==> src/rtl/serial_uart_receiver_if.sv <==
// Receive-side bundle of the serial UART: serial line and oversample tick in,
// received byte and status pulses out.
//
// Handshake: there is no ready. RX_VALID is a one-CLK pulse that marks RX_DATA
// as new, and RX_FRAME_ERROR is a one-CLK pulse that marks a dropped frame.
// The two pulses are never high together. The consumer must capture RX_DATA
// in the cycle RX_VALID is high; there is no backpressure.
interface serial_uart_receiver_if #(
  parameter int DATA_BITS = 8
);
  logic                 UART_RX;
  logic                 BAUD_SAMPLE_TICK;
  logic [DATA_BITS-1:0] RX_DATA;
  logic                 RX_VALID;
  logic                 RX_FRAME_ERROR;
  logic                 RX_BUSY;
  logic [2:0]           dbg_state;

  // Line/tick source side (baud generator plus pads, or a testbench).
  modport master (
    output UART_RX, BAUD_SAMPLE_TICK,
    input  RX_DATA, RX_VALID, RX_FRAME_ERROR, RX_BUSY, dbg_state
  );

  // Receiver side.
  modport slave (
    input  UART_RX, BAUD_SAMPLE_TICK,
    output RX_DATA, RX_VALID, RX_FRAME_ERROR, RX_BUSY, dbg_state
  );
endinterface

==> src/rtl/serial_uart_receiver.sv <==
// UART receive path: synchronizes the line, finds the start bit, samples each
// data bit at its centre (LSB first), checks the stop bits and reports either
// a one-cycle RX_VALID or a one-cycle RX_FRAME_ERROR.
module serial_uart_receiver #(
  parameter int DATA_BITS  = 8,
  parameter int STOP_BITS  = 1,
  parameter int OVERSAMPLE = 16
) (
  input logic                  CLK,
  input logic                  RESET,
  serial_uart_receiver_if.slave rx_if
);

  localparam int SW = $clog2(OVERSAMPLE);
  localparam int BW = $clog2(DATA_BITS + 1);
  localparam logic [SW-1:0] S_LAST = SW'(OVERSAMPLE - 1);
  localparam logic [SW-1:0] S_HALF = SW'(OVERSAMPLE / 2 - 1);
  localparam logic [BW-1:0] B_LAST = BW'(DATA_BITS - 1);
  localparam logic          SIDX_LAST = 1'(STOP_BITS - 1);

  typedef enum logic [2:0] {
    ST_IDLE  = 3'd0,
    ST_START = 3'd1,
    ST_DATA  = 3'd2,
    ST_STOP  = 3'd3,
    ST_BREAK = 3'd4
  } state_e;

  state_e               state_q, state_d;
  logic                 rx_meta_q, rx_meta_d;
  logic                 rx_s_q, rx_s_d;
  logic [SW-1:0]        scnt_q, scnt_d;
  logic [BW-1:0]        bidx_q, bidx_d;
  logic                 sidx_q, sidx_d;
  logic [DATA_BITS-1:0] shreg_q, shreg_d;
  logic                 ferr_q, ferr_d;
  logic [DATA_BITS-1:0] rx_data_q, rx_data_d;
  logic                 rx_valid_q, rx_valid_d;
  logic                 rx_ferr_q, rx_ferr_d;
  logic                 tick;

  assign tick = rx_if.BAUD_SAMPLE_TICK;

  // State register: all flops, synchronous reset; line synchronizer resets to idle-high.
  always_ff @(posedge CLK) begin
    if (RESET) begin
      state_q    <= ST_IDLE;
      rx_meta_q  <= 1'b1;
      rx_s_q     <= 1'b1;
      scnt_q     <= '0;
      bidx_q     <= '0;
      sidx_q     <= 1'b0;
      shreg_q    <= '0;
      ferr_q     <= 1'b0;
      rx_data_q  <= '0;
      rx_valid_q <= 1'b0;
      rx_ferr_q  <= 1'b0;
    end else begin
      state_q    <= state_d;
      rx_meta_q  <= rx_meta_d;
      rx_s_q     <= rx_s_d;
      scnt_q     <= scnt_d;
      bidx_q     <= bidx_d;
      sidx_q     <= sidx_d;
      shreg_q    <= shreg_d;
      ferr_q     <= ferr_d;
      rx_data_q  <= rx_data_d;
      rx_valid_q <= rx_valid_d;
      rx_ferr_q  <= rx_ferr_d;
    end
  end

  // Next-state: everything except the synchronizer and the pulses moves only on a tick.
  always_comb begin
    state_d    = state_q;
    rx_meta_d  = rx_if.UART_RX;
    rx_s_d     = rx_meta_q;
    scnt_d     = scnt_q;
    bidx_d     = bidx_q;
    sidx_d     = sidx_q;
    shreg_d    = shreg_q;
    ferr_d     = ferr_q;
    rx_data_d  = rx_data_q;
    rx_valid_d = 1'b0;
    rx_ferr_d  = 1'b0;
    if (tick) begin
      case (state_q)
        ST_IDLE: begin
          if (!rx_s_q) begin
            scnt_d  = '0;
            state_d = ST_START;
          end
        end
        ST_START: begin
          scnt_d = scnt_q + SW'(1);
          // Half a bit in: a high line means the falling edge was a glitch.
          if (scnt_q == S_HALF) begin
            if (rx_s_q) begin
              state_d = ST_IDLE;
            end else begin
              scnt_d  = '0;
              bidx_d  = '0;
              state_d = ST_DATA;
            end
          end
        end
        ST_DATA: begin
          scnt_d = scnt_q + SW'(1);
          if (scnt_q == S_LAST) begin
            shreg_d = {rx_s_q, shreg_q[DATA_BITS-1:1]};
            scnt_d  = '0;
            bidx_d  = bidx_q + BW'(1);
            if (bidx_q == B_LAST) begin
              sidx_d  = 1'b0;
              ferr_d  = 1'b0;
              state_d = ST_STOP;
            end
          end
        end
        ST_STOP: begin
          scnt_d = scnt_q + SW'(1);
          if (scnt_q == S_LAST) begin
            ferr_d = ferr_q | ~rx_s_q;
            scnt_d = '0;
            sidx_d = sidx_q + 1'b1;
            if (sidx_q == SIDX_LAST) begin
              if (!ferr_d) begin
                rx_data_d  = shreg_q;
                rx_valid_d = 1'b1;
                state_d    = ST_IDLE;
              end else begin
                rx_ferr_d = 1'b1;
                state_d   = ST_BREAK;
              end
            end
          end
        end
        ST_BREAK: begin
          // A held-low line must go high before a new start can be hunted.
          if (rx_s_q) state_d = ST_IDLE;
        end
        default: state_d = ST_IDLE;
      endcase
    end
  end

  // Outputs: registered byte and pulses, busy and debug state from the state register.
  always_comb begin
    rx_if.RX_DATA        = rx_data_q;
    rx_if.RX_VALID       = rx_valid_q;
    rx_if.RX_FRAME_ERROR = rx_ferr_q;
    rx_if.RX_BUSY        = (state_q != ST_IDLE);
    rx_if.dbg_state      = state_q;
  end

endmodule

==> src/flat_wrapper.sv <==
// flat-port wrapper written by rule: the top's interface ports become plain ports
module serial_uart_receiver_flat 
#(
  parameter int DATA_BITS  = 8,
  parameter int STOP_BITS  = 1,
  parameter int OVERSAMPLE = 16
)
  (CLK, RESET, rx_if_UART_RX, rx_if_BAUD_SAMPLE_TICK, rx_if_RX_DATA, rx_if_RX_VALID, rx_if_RX_FRAME_ERROR, rx_if_RX_BUSY, rx_if_dbg_state);
  serial_uart_receiver_if #(.DATA_BITS(DATA_BITS)) rx_if_i ();
  input logic CLK;
  input logic RESET;
  input wire logic [$bits(rx_if_i.UART_RX)-1:0] rx_if_UART_RX;
  input wire logic [$bits(rx_if_i.BAUD_SAMPLE_TICK)-1:0] rx_if_BAUD_SAMPLE_TICK;
  output wire logic [$bits(rx_if_i.RX_DATA)-1:0] rx_if_RX_DATA;
  output wire logic [$bits(rx_if_i.RX_VALID)-1:0] rx_if_RX_VALID;
  output wire logic [$bits(rx_if_i.RX_FRAME_ERROR)-1:0] rx_if_RX_FRAME_ERROR;
  output wire logic [$bits(rx_if_i.RX_BUSY)-1:0] rx_if_RX_BUSY;
  output wire logic [$bits(rx_if_i.dbg_state)-1:0] rx_if_dbg_state;
  assign rx_if_i.UART_RX = rx_if_UART_RX;
  assign rx_if_i.BAUD_SAMPLE_TICK = rx_if_BAUD_SAMPLE_TICK;
  assign rx_if_RX_DATA = rx_if_i.RX_DATA;
  assign rx_if_RX_VALID = rx_if_i.RX_VALID;
  assign rx_if_RX_FRAME_ERROR = rx_if_i.RX_FRAME_ERROR;
  assign rx_if_RX_BUSY = rx_if_i.RX_BUSY;
  assign rx_if_dbg_state = rx_if_i.dbg_state;
  serial_uart_receiver #(.DATA_BITS(DATA_BITS), .STOP_BITS(STOP_BITS), .OVERSAMPLE(OVERSAMPLE)) u_core (.CLK(CLK), .RESET(RESET), .rx_if(rx_if_i));
endmodule
==> config.mk <==
export PLATFORM = ihp-sg13g2
export DESIGN_NAME = serial_uart_receiver_flat
export DESIGN_NICKNAME = d
export VERILOG_FILES = /design/src/rtl/serial_uart_receiver_if.sv /design/src/rtl/serial_uart_receiver.sv /design/src/flat_wrapper.sv
export SDC_FILE = /design/constraint.sdc
export NUM_CORES = 1
export LEC_CHECK = 0
export ABC_CLOCK_PERIOD_IN_PS = 1400
export BUFFER_PORTS_ARGS = -buffer_cell sg13g2_buf_2
export CAP_MARGIN = 20
export CORE_UTILIZATION = 39
export CTS_CLUSTER_SIZE = 4
export DETAILED_ROUTE_END_ITERATION = 8
export GPL_TIMING_DRIVEN = 0
export REMOVE_ABC_BUFFERS = 1
export SLEW_MARGIN = 10
export SYNTH_ARGS = -nofsm -noshare
export SYNTH_HDL_FRONTEND = slang
export SYNTH_SLANG_ARGS = --single-unit
==> constraint.sdc <==
create_clock -name CLK -period 1.4 [get_ports CLK]
set_input_delay 0.28 -clock CLK [delete_from_list [all_inputs] [get_ports CLK]]
set_output_delay 0.28 -clock CLK [all_outputs]
set_load 0.01 [all_outputs]
# Word-level counts from Yosys, hierarchy flattened
# Index checks and enable logic that the tools add are counted.
[op_classes]
shift = 0
n_addsub = 3
reduce_logical = 13
div = 0
eq_ne = 15
n_mul = 0
n_mux = 26
n_bitwise = 7
magnitude_cmp = 0
[ops]
columns = ["cell", "n"]
rows = [
  ["$mux 3", 8],
  ["$mux 4", 6],
  ["$pmux 3 s5", 1],
  ["$reduce_and 5->1", 3],
  ["$pmux 4 s3", 1],
  ["$ne 2x1->1 const B", 5],
  ["$add 4x1->4 const B", 2],
  ["$eq 4x3->1 const B", 2],
  ["$pmux 4 s2", 1],
  ["$reduce_and 8->1", 1],
  ["$eq 3x2->1 const B", 2],
  ["$mux 1", 6],
  ["$ne 2x2->1 const B", 3],
  ["$not 1->1", 6],
  ["$reduce_and 3->1", 2],
  ["$reduce_bool 3->1", 2],
  ["$reduce_or 5->1", 1],
  ["$eq 4x4->1 const B", 1],
  ["$pmux 1 s2", 2],
  ["$reduce_bool 2->1", 2],
  ["$eq 3x1->1 const B", 1],
  ["$eq 3x3->1 const B", 1],
  ["$logic_not 3->1", 1],
  ["$mux 2", 1],
  ["3 further kinds", 3],
]
[totals]
rom_bits = 0
input_bits = 4
register_bits = 33
output_inout_bits = 14
n_memories = 0
ram_bits = 0
latchBits = 0

# Longest topological paths before layout
# Gate-level depths: netlist of the first run.
[depth]
ltp_word = 6
mapped_depth = 7
ltp_nobuf = 5

# Worst setup path before layout of the first run
# OpenSTA, ideal clock, no wires.
[synth_timing]
path_kind = "register to register"
from = "reg u_core.scnt_q[0]"
to = "reg u_core.ferr_q"
setup_slack_ns = 0.297
stages_incl_launch_ff = 7
setup_time_ns = 0.138
arrival_ns = 0.965
path_cell_list = "dfrbpq_1 nand3_1 or2_1 buf_4 nor4_2 nand2b_1 a221oi_1"
[synth_between]
elab_chain_cells = 3
word_cells_on_any_way = 4
classes_between = "3 x eq/ne; 1 x reduce/logical"
[synth_lines]
columns = ["item", "line", "source"]
rows = [
  ["start: declaration", "serial_uart_receiver.sv:32", "logic [SW-1:0] scnt_q, scnt_d;"],
  ["start signal: assignment", "serial_uart_receiver.sv:62", "scnt_q <= scnt_d;"],
  ["$eq 4x4->1 *", "serial_uart_receiver.sv:109, serial_uart_receiver.sv:122", ""],
  ["$ne 2x1->1 (no source line)", "n/a", ""],
  ["$reduce_and 5->1 (no source line) *", "n/a", ""],
  ["end signal: assignment", "serial_uart_receiver.sv:66", "ferr_q <= ferr_d;"],
  ["end: declaration", "serial_uart_receiver.sv:36", "logic ferr_q, ferr_d;"],
]
# Every way passes the cells marked *; elsewhere a longest branch is shown, timed or not.
# A chain may end at the register's enable or synchronous reset.

# Worst setup path after layout of the first run
[layout_timing]
from = "reg u_core.scnt_q[0]"
to = "reg u_core.bidx_q[3]"
[layout_between]
elab_chain_cells = 3
word_cells_on_any_way = 5
classes_between = "4 x eq/ne; 1 x reduce/logical"
[layout_lines]
columns = ["item", "line", "source"]
rows = [
  ["$eq 4x4->1 or $eq 4x3->1 (tied branches)", "serial_uart_receiver.sv:109, serial_uart_receiver.sv:97", ""],
  ["$ne 2x1->1 (no source line)", "n/a", ""],
  ["$reduce_and 5->1 (no source line) *", "n/a", ""],
  ["end signal: assignment", "serial_uart_receiver.sv:63", "bidx_q <= bidx_d;"],
  ["end: declaration", "serial_uart_receiver.sv:33", "logic [BW-1:0] bidx_q, bidx_d;"],
]
# Marks and branches as above.

==> impl_metrics.json, run 1 <==
{
  "status": "complete, no violations",
  "synthMuxAreaShare": 0.0250,
  "r2r_start": "u_core.scnt_q[0]",
  "p_leak_uw": 0.258,
  "drtAntennaViolNets": 0,
  "critPathCaptureType": "flip-flop",
  "grt.overflow.total": 0,
  "track_usage": 0.0482,
  "drt_iter0_drc": 45,
  "top_layer_used": "Metal4",
  "drive_above_1_share": 0.165,
  "rr_worst_depth": 7,
  "r2r_slack_ns": 0.13,
  "cp.required_ns": 1.50,
  "via_count": 1339,
  "cts-root-buf": "buf_4",
  "areaGrowthSynthToFinish_pct": 18.6,
  "startpoint_type": "flip-flop",
  "synth_seq_cells": 33,
  "critPathKind": "flip-flop to flip-flop",
  "fp.dieH_um": 123,
  "finalPower_uw": 1830,
  "io_pins": 18,
  "grt_pass1_wl_um": 8150,
  "diodes": 0,
  "rows": 23,
  "yosys.area.top_type": "dfrbpq_1",
  "arrival_ns": 1.36,
  "htreeDepth": 3,
  "dp_hpwl_um": 3650,
  "fin_skew_ns": 0.00651,
  "holdBufCountCts": 0,
  "clock.fmax_mhz": 789,
  "synth_xor_area_frac": 0.00476,
  "yosysWarnings": 1,
  "grt_max_degree": 9,
  "ys_types": 31,
  "fin_nets": 254,
  "synth_common_cells": "33 x dfrbpq_1, 28 x nand2_1, 26 x a21oi_1",
  "drv_fanout": 0,
  "cts_tree": "done",
  "synthCells": 185,
  "slew_headroom": 0.894,
  "setup_viol": 0,
  "wl_metal4_um": 81,
  "firstDrtPassIters": 4,
  "synth_simple_gate_area_frac": 0.230,
  "tapCellCount": 0,
  "multi_input_area_um2": 1270,
  "metal2Wirelength_um": 2750,
  "cts.clk_slew.worst_paths_ns": 0.04,
  "metal3WireLength_um": 2090,
  "hp-class": "input pin to flip-flop",
  "wl_um": 4930,
  "reg2reg_to": "u_core.bidx_q[3]",
  "cts_max_path_buffers": 2,
  "tns_ns": 0,
  "synth.most_common_cell": "dfrbpq_1",
  "min_path_cells": 2,
  "io_buffers": 17,
  "n_fill_cell": 482,
  "numClockSinks": 33,
  "worst_slew_pin_slew_ns": 0.266,
  "hold_start": "rx_if_UART_RX",
  "hold_viol": 0,
  "grt_pass1_vias": 1372,
  "synth_compound_area_frac": 0.150,
  "synth-seq-area-share": 0.530,
  "synth_comb_area_leader": "simple AND/OR/NAND/NOR gates",
  "crit_fanout": 8,
  "period_minus_slack_ns": 1.27,
  "rsz0062_at_grt": "false",
  "clkLatencyLatePin_ns": 0.23,
  "synthesis.area_um2": 3050,
  "slew_violations": 0,
  "viasPerCell": 5.25,
  "yosysTopAreaCellShare": 0.530,
  "antenna_found_initial": 0,
  "netlist_top_cells_area": "dfrbpq_1 53%, a21oi_1 7.7%, nand2_1 6.7%",
  "regArea_um2": 1620,
  "dieArea_um2": 15200,
  "drv_cap": 0,
  "numCtsBuffers": 9,
  "wire_per_inst_um": 19.3,
  "ir_drop_v": 0.00319,
  "min_to": "u_core.rx_meta_q",
  "synthFlopType": "dfrbpq_1",
  "fin_crit_sh": 0.905,
  "core_area_um2": 7640,
  "initial_core_util": 0.400,
  "drc_errors": 0,
  "synth.avg_cell_area_um2": 16.5,
  "power.density_nw_per_um2": 505,
  "gp_congestion": 0.454,
  "die_w_um": 123
}
==> worst max path at each step <==
stage                     slack (ns)                      start          endpoint
final                           0.13           u_core.scnt_q[0]  u_core.bidx_q[3]
after global routing            0.01           u_core.scnt_q[0]  u_core.bidx_q[3]
after CTS                       0.01  u_core.rx_if.dbg_state[0]  u_core.bidx_q[3]
after detailed placement        -0.1           u_core.scnt_q[0]  u_core.bidx_q[3]
after global placement         -0.30  u_core.rx_if.dbg_state[1]  u_core.bidx_q[3]
after floorplan                 0.04  u_core.rx_if.dbg_state[1]  u_core.bidx_q[3]
==> critical path, cell delays in order (launching register included) <==
cell and delay (ns):
dfrbpq_1 0.24, nand3_1 0.12, or2_1 0.18, buf_2 0.15, nor2_1 0.10, buf_4 0.14
nand4_1 0.12, a21oi_1 0.09
==> cell usage in the layout, fill, tap and decap left out, types with 3 or more instances in the layout <==
master,n
tiehi,33
dfrbpq_1,31
nand2_1,28
a21oi_1,26
buf_2,20
nor2_1,16
o21ai_1,15
buf_1,13
inv_1,12
buf_4,10
nand2b_1,6
nor2b_1,5
nor3_1,5
or2_1,4
a21o_1,3
a22oi_1,3
nand4_1,3
==> flip-flops by register name (all words and copies together) (netlist names) <==
name / count
u_core.rx_if.dbg_state: 3
u_core.rx_if.RX_FRAME_ERROR: 1
u_core.rx_if.RX_DATA: 8
u_core.rx_if.RX_VALID: 1
u_core.bidx_q: 4
u_core.ferr_q: 1
u_core.shreg_q: 8
u_core.sidx_q: 1
u_core.rx_s_q: 1
u_core.rx_meta_q: 1
u_core.scnt_q: 4
==> timing repair <==
| action | CTS | global route |
|---|---|---|
| gates cloned | 0 | 0 |
| endpoints found under the hold margin | 0 | 0 |
| gates resized for setup | 1 | 10 |
| setup buffers | 1 | 0 |
| setup endpoints to repair | 9 | 19 |
| pin swaps | 1 | 0 |
==> stage by stage <==
stage,hold WS (ns),worst slack [ns],std cells,cell area [um2],utilization
6_report,0.223,0.133,255,3620,0.474
5_1_grt,0.204,0.0133,255,3620,0.474
4_1_cts,0.215,0.00996,255,3580,0.469
3_5_place_dp,0.271,-0.0979,238,3400,0.446
3_3_place_gp,0.270,-0.298,222,3290,0.431
2_1_floorplan,0.266,0.0449,205,3130,-
==> per-layer routing <==
layer,GRT usage,up-vias
Metal3,0.0723,16
Metal1,-,753
Metal5,0,-
Metal2,0.128,570
Metal4,0,0
==> power breakdown <==
group	total (uW)	switching, uW	internal [uW]
Sequential	1280	2.99	1280
Combinational	63.1	41.0	22.1
Clock	486	236	250
==> logic make-up (layout without fill, tap and decap cells) <==
group	Yosys count	after routing
and+or+nand+nor	81	81
AOI/OAI and AO/OA	48	48
DFF	33	33
buffers and inverters	17	55
muxes	4	4
other	1	33
xor gates and xnor gates	1	1
==> layout make-up <==
class / instances / area share
clock buffer: 9 / 0.0361
clock inverter: 7 / 0.0105
inverter: 5 / 0.00752
multi-input combinational: 134 / 0.352
sequential: 33 / 0.448
tie: 33 / 0.0662
timing repair buffer: 34 / 0.0802
Power figures use the tool's default switching activity.
==> inputs of run 2 (changes only) <==
Settings changed: MAX_ROUTING_LAYER set to Metal4, PLACE_DENSITY set to 0.64.
==> run 2 against run 1 <==
Net effect: register-to-register slack lost 0.02 ns; routed wire length decreased by 2.5%; sequential share of layout area rose by 0.062 points; sequential power about the same; combinational power shrank 2%; non-clock buffer count unchanged; largest cell class unchanged; largest power group unchanged.
==> impl_metrics.json, run 2 (same netlist as run 1, synthesis figures left out) <==
{
  "cts_tree": "done",
  "place_ws_ns": -0.103,
  "placed_area_um2": 3400,
  "critPathLaunch": "u_core.scnt_q[1]",
  "fin_crit_sh": 0.919,
  "wl_um": 4800,
  "finalPower_uw": 1830,
  "p_leak_uw": 0.260,
  "regArea_um2": 1620,
  "numClockSinks": 33,
  "ir_drop_v": 0.00252,
  "wire_per_inst_um": 18.8,
  "cts_max_path_buffers": 2,
  "grt_pass1_vias": 1332,
  "arrival_ns": 1.38,
  "metal2Wirelength_um": 2570,
  "drc_errors": 0,
  "cts-root-buf": "buf_4",
  "finalCoreUtilization": 0.473,
  "slew_violations": 0,
  "drtAntennaViolNets": 0,
  "gp_congestion": 0.559,
  "tapCellCount": 0,
  "antenna_found_initial": 0,
  "final_cell_mix": "33 x tiehi, 32 x dfrbpq_1, 28 x nand2_1",
  "hold_viol": 0,
  "htreeDepth": 3,
  "r2r_start": "u_core.scnt_q[1]",
  "crit_fanout": 8,
  "tns_ns": 0,
  "gr-usage-metal3": 0.0684,
  "numCtsBuffers": 9,
  "layout_setup_ws_ns": 0.114,
  "track_usage": 0.0643,
  "areaGrowthSynthToFinish_pct": 18.3,
  "rsz0062_at_grt": "false",
  "cp.required_ns": 1.50,
  "top_usage_layer": "Metal2",
  "endpoint": "u_core.bidx_q[3]",
  "startpoint_type": "flip-flop",
  "slew_headroom": 0.906,
  "dp_hpwl_um": 3580,
  "r2r_slack_ns": 0.11,
  "fin_nets": 254,
  "worst_slew_pin_slew_ns": 0.235,
  "status": "complete, no violations",
  "diodes": 0,
  "critPathKind": "flip-flop to flip-flop",
  "io_buffers": 17,
  "cts.clk_slew.worst_paths_ns": 0.04,
  "drt_iter0_drc": 43,
  "n_fill_cell": 477,
  "core_area_um2": 7640,
  "drive_above_1_share": 0.157,
  "clkLatencyLatePin_ns": 0.22,
  "drv_fanout": 0,
  "initial_core_util": 0.400,
  "multi_input_area_um2": 1270,
  "grtUsagemetal2": 0.123,
  "rr_worst_depth": 7,
  "min_path_cells": 2,
  "period_minus_slack_ns": 1.29,
  "drv_cap": 0,
  "metal3WireLength_um": 2140,
  "grt_pass1_wl_um": 7800,
  "finish.instance_area_um2": 3610,
  "fin_skew_ns": 0.00393,
  "final_common_cell": "tiehi",
  "grt_max_degree": 9,
  "power.density_nw_per_um2": 506,
  "setup_viol": 0,
  "via_count": 1379,
  "io_pins": 18,
  "rows": 23,
  "hp-class": "input pin to flip-flop",
  "clock.fmax_mhz": 777,
  "grt.overflow.total": 0,
  "firstDrtPassIters": 4,
  "grtUsagemetal4": 0,
  "wl_metal4_um": 95,
  "dieArea_um2": 15200,
  "viasPerCell": 5.41,
  "die_w_um": 123,
  "reg2reg_to": "u_core.bidx_q[3]",
  "critPathCaptureType": "flip-flop",
  "fp.dieH_um": 123
}
[run 2: cell types whose count changed in the layout (fill, tap and decap cells not counted)]
cell      change
buf_1         +1
buf_4         -1
dfrbpq_1      +1
dfrbpq_2      -1
[run 2: stage by stage]
step	cells	hold slack (ns)
after floorplan	205	0.266
final	255	0.219
after detailed placement	238	0.272
after global routing	255	0.190
after CTS	255	0.206
after global placement	222	0.268
[run 2: metal layers]
layer	vias to the layer above	share of wire
Metal2	608	0.53
Metal4	0	0.020
Metal1	752	-
Metal3	19	0.45
Metal5	-	0
[run 2: layout make-up]
cell class | instances | area share
Sequential cell | 33 | 0.448
Multi-Input combinational cell | 134 | 0.353
Timing Repair Buffer | 34 | 0.0784
Tie cell | 33 | 0.0663
Clock buffer | 9 | 0.0362
Clock inverter | 7 | 0.0106
Inverter | 5 | 0.00754
[run 2: power by group]
group | internal [uW] | switching, uW
clock | 250 | 235
sequential | 1280 | 2.88
combinational | 21.6 | 40.3
total | 1550 | 278
[run 2: critical path, cell delays in order (launching register included)]
cell and delay (ns):
dfrbpq_1 0.23, nand3_1 0.15, or2_1 0.18, buf_2 0.15
nor2_1 0.10, buf_2 0.14, nand4_1 0.13, a21oi_1 0.09
[run 2: worst min path at each step]
stage / startpoint / endpoint / slack, ns
floorplan: u_core.rx_meta_q / u_core.rx_s_q / 0.27
global placement: u_core.rx_meta_q / u_core.rx_s_q / 0.27
detailed placement: u_core.rx_meta_q / u_core.rx_s_q / 0.27
CTS: rx_if_UART_RX / u_core.rx_meta_q / 0.21
global route: rx_if_UART_RX / u_core.rx_meta_q / 0.19
finish: rx_if_UART_RX / u_core.rx_meta_q / 0.22
[run 2: what timing repair did]
action / in CTS / in global routing
hold endpoints to repair: 0 / 0
pin swaps: 1 / 0
gates cloned: 0 / 0
hold buffers: 0 / 0
setup buffers: 1 / 0
gates resized for setup: 1 / 7
setup endpoints to repair: 8 / 12
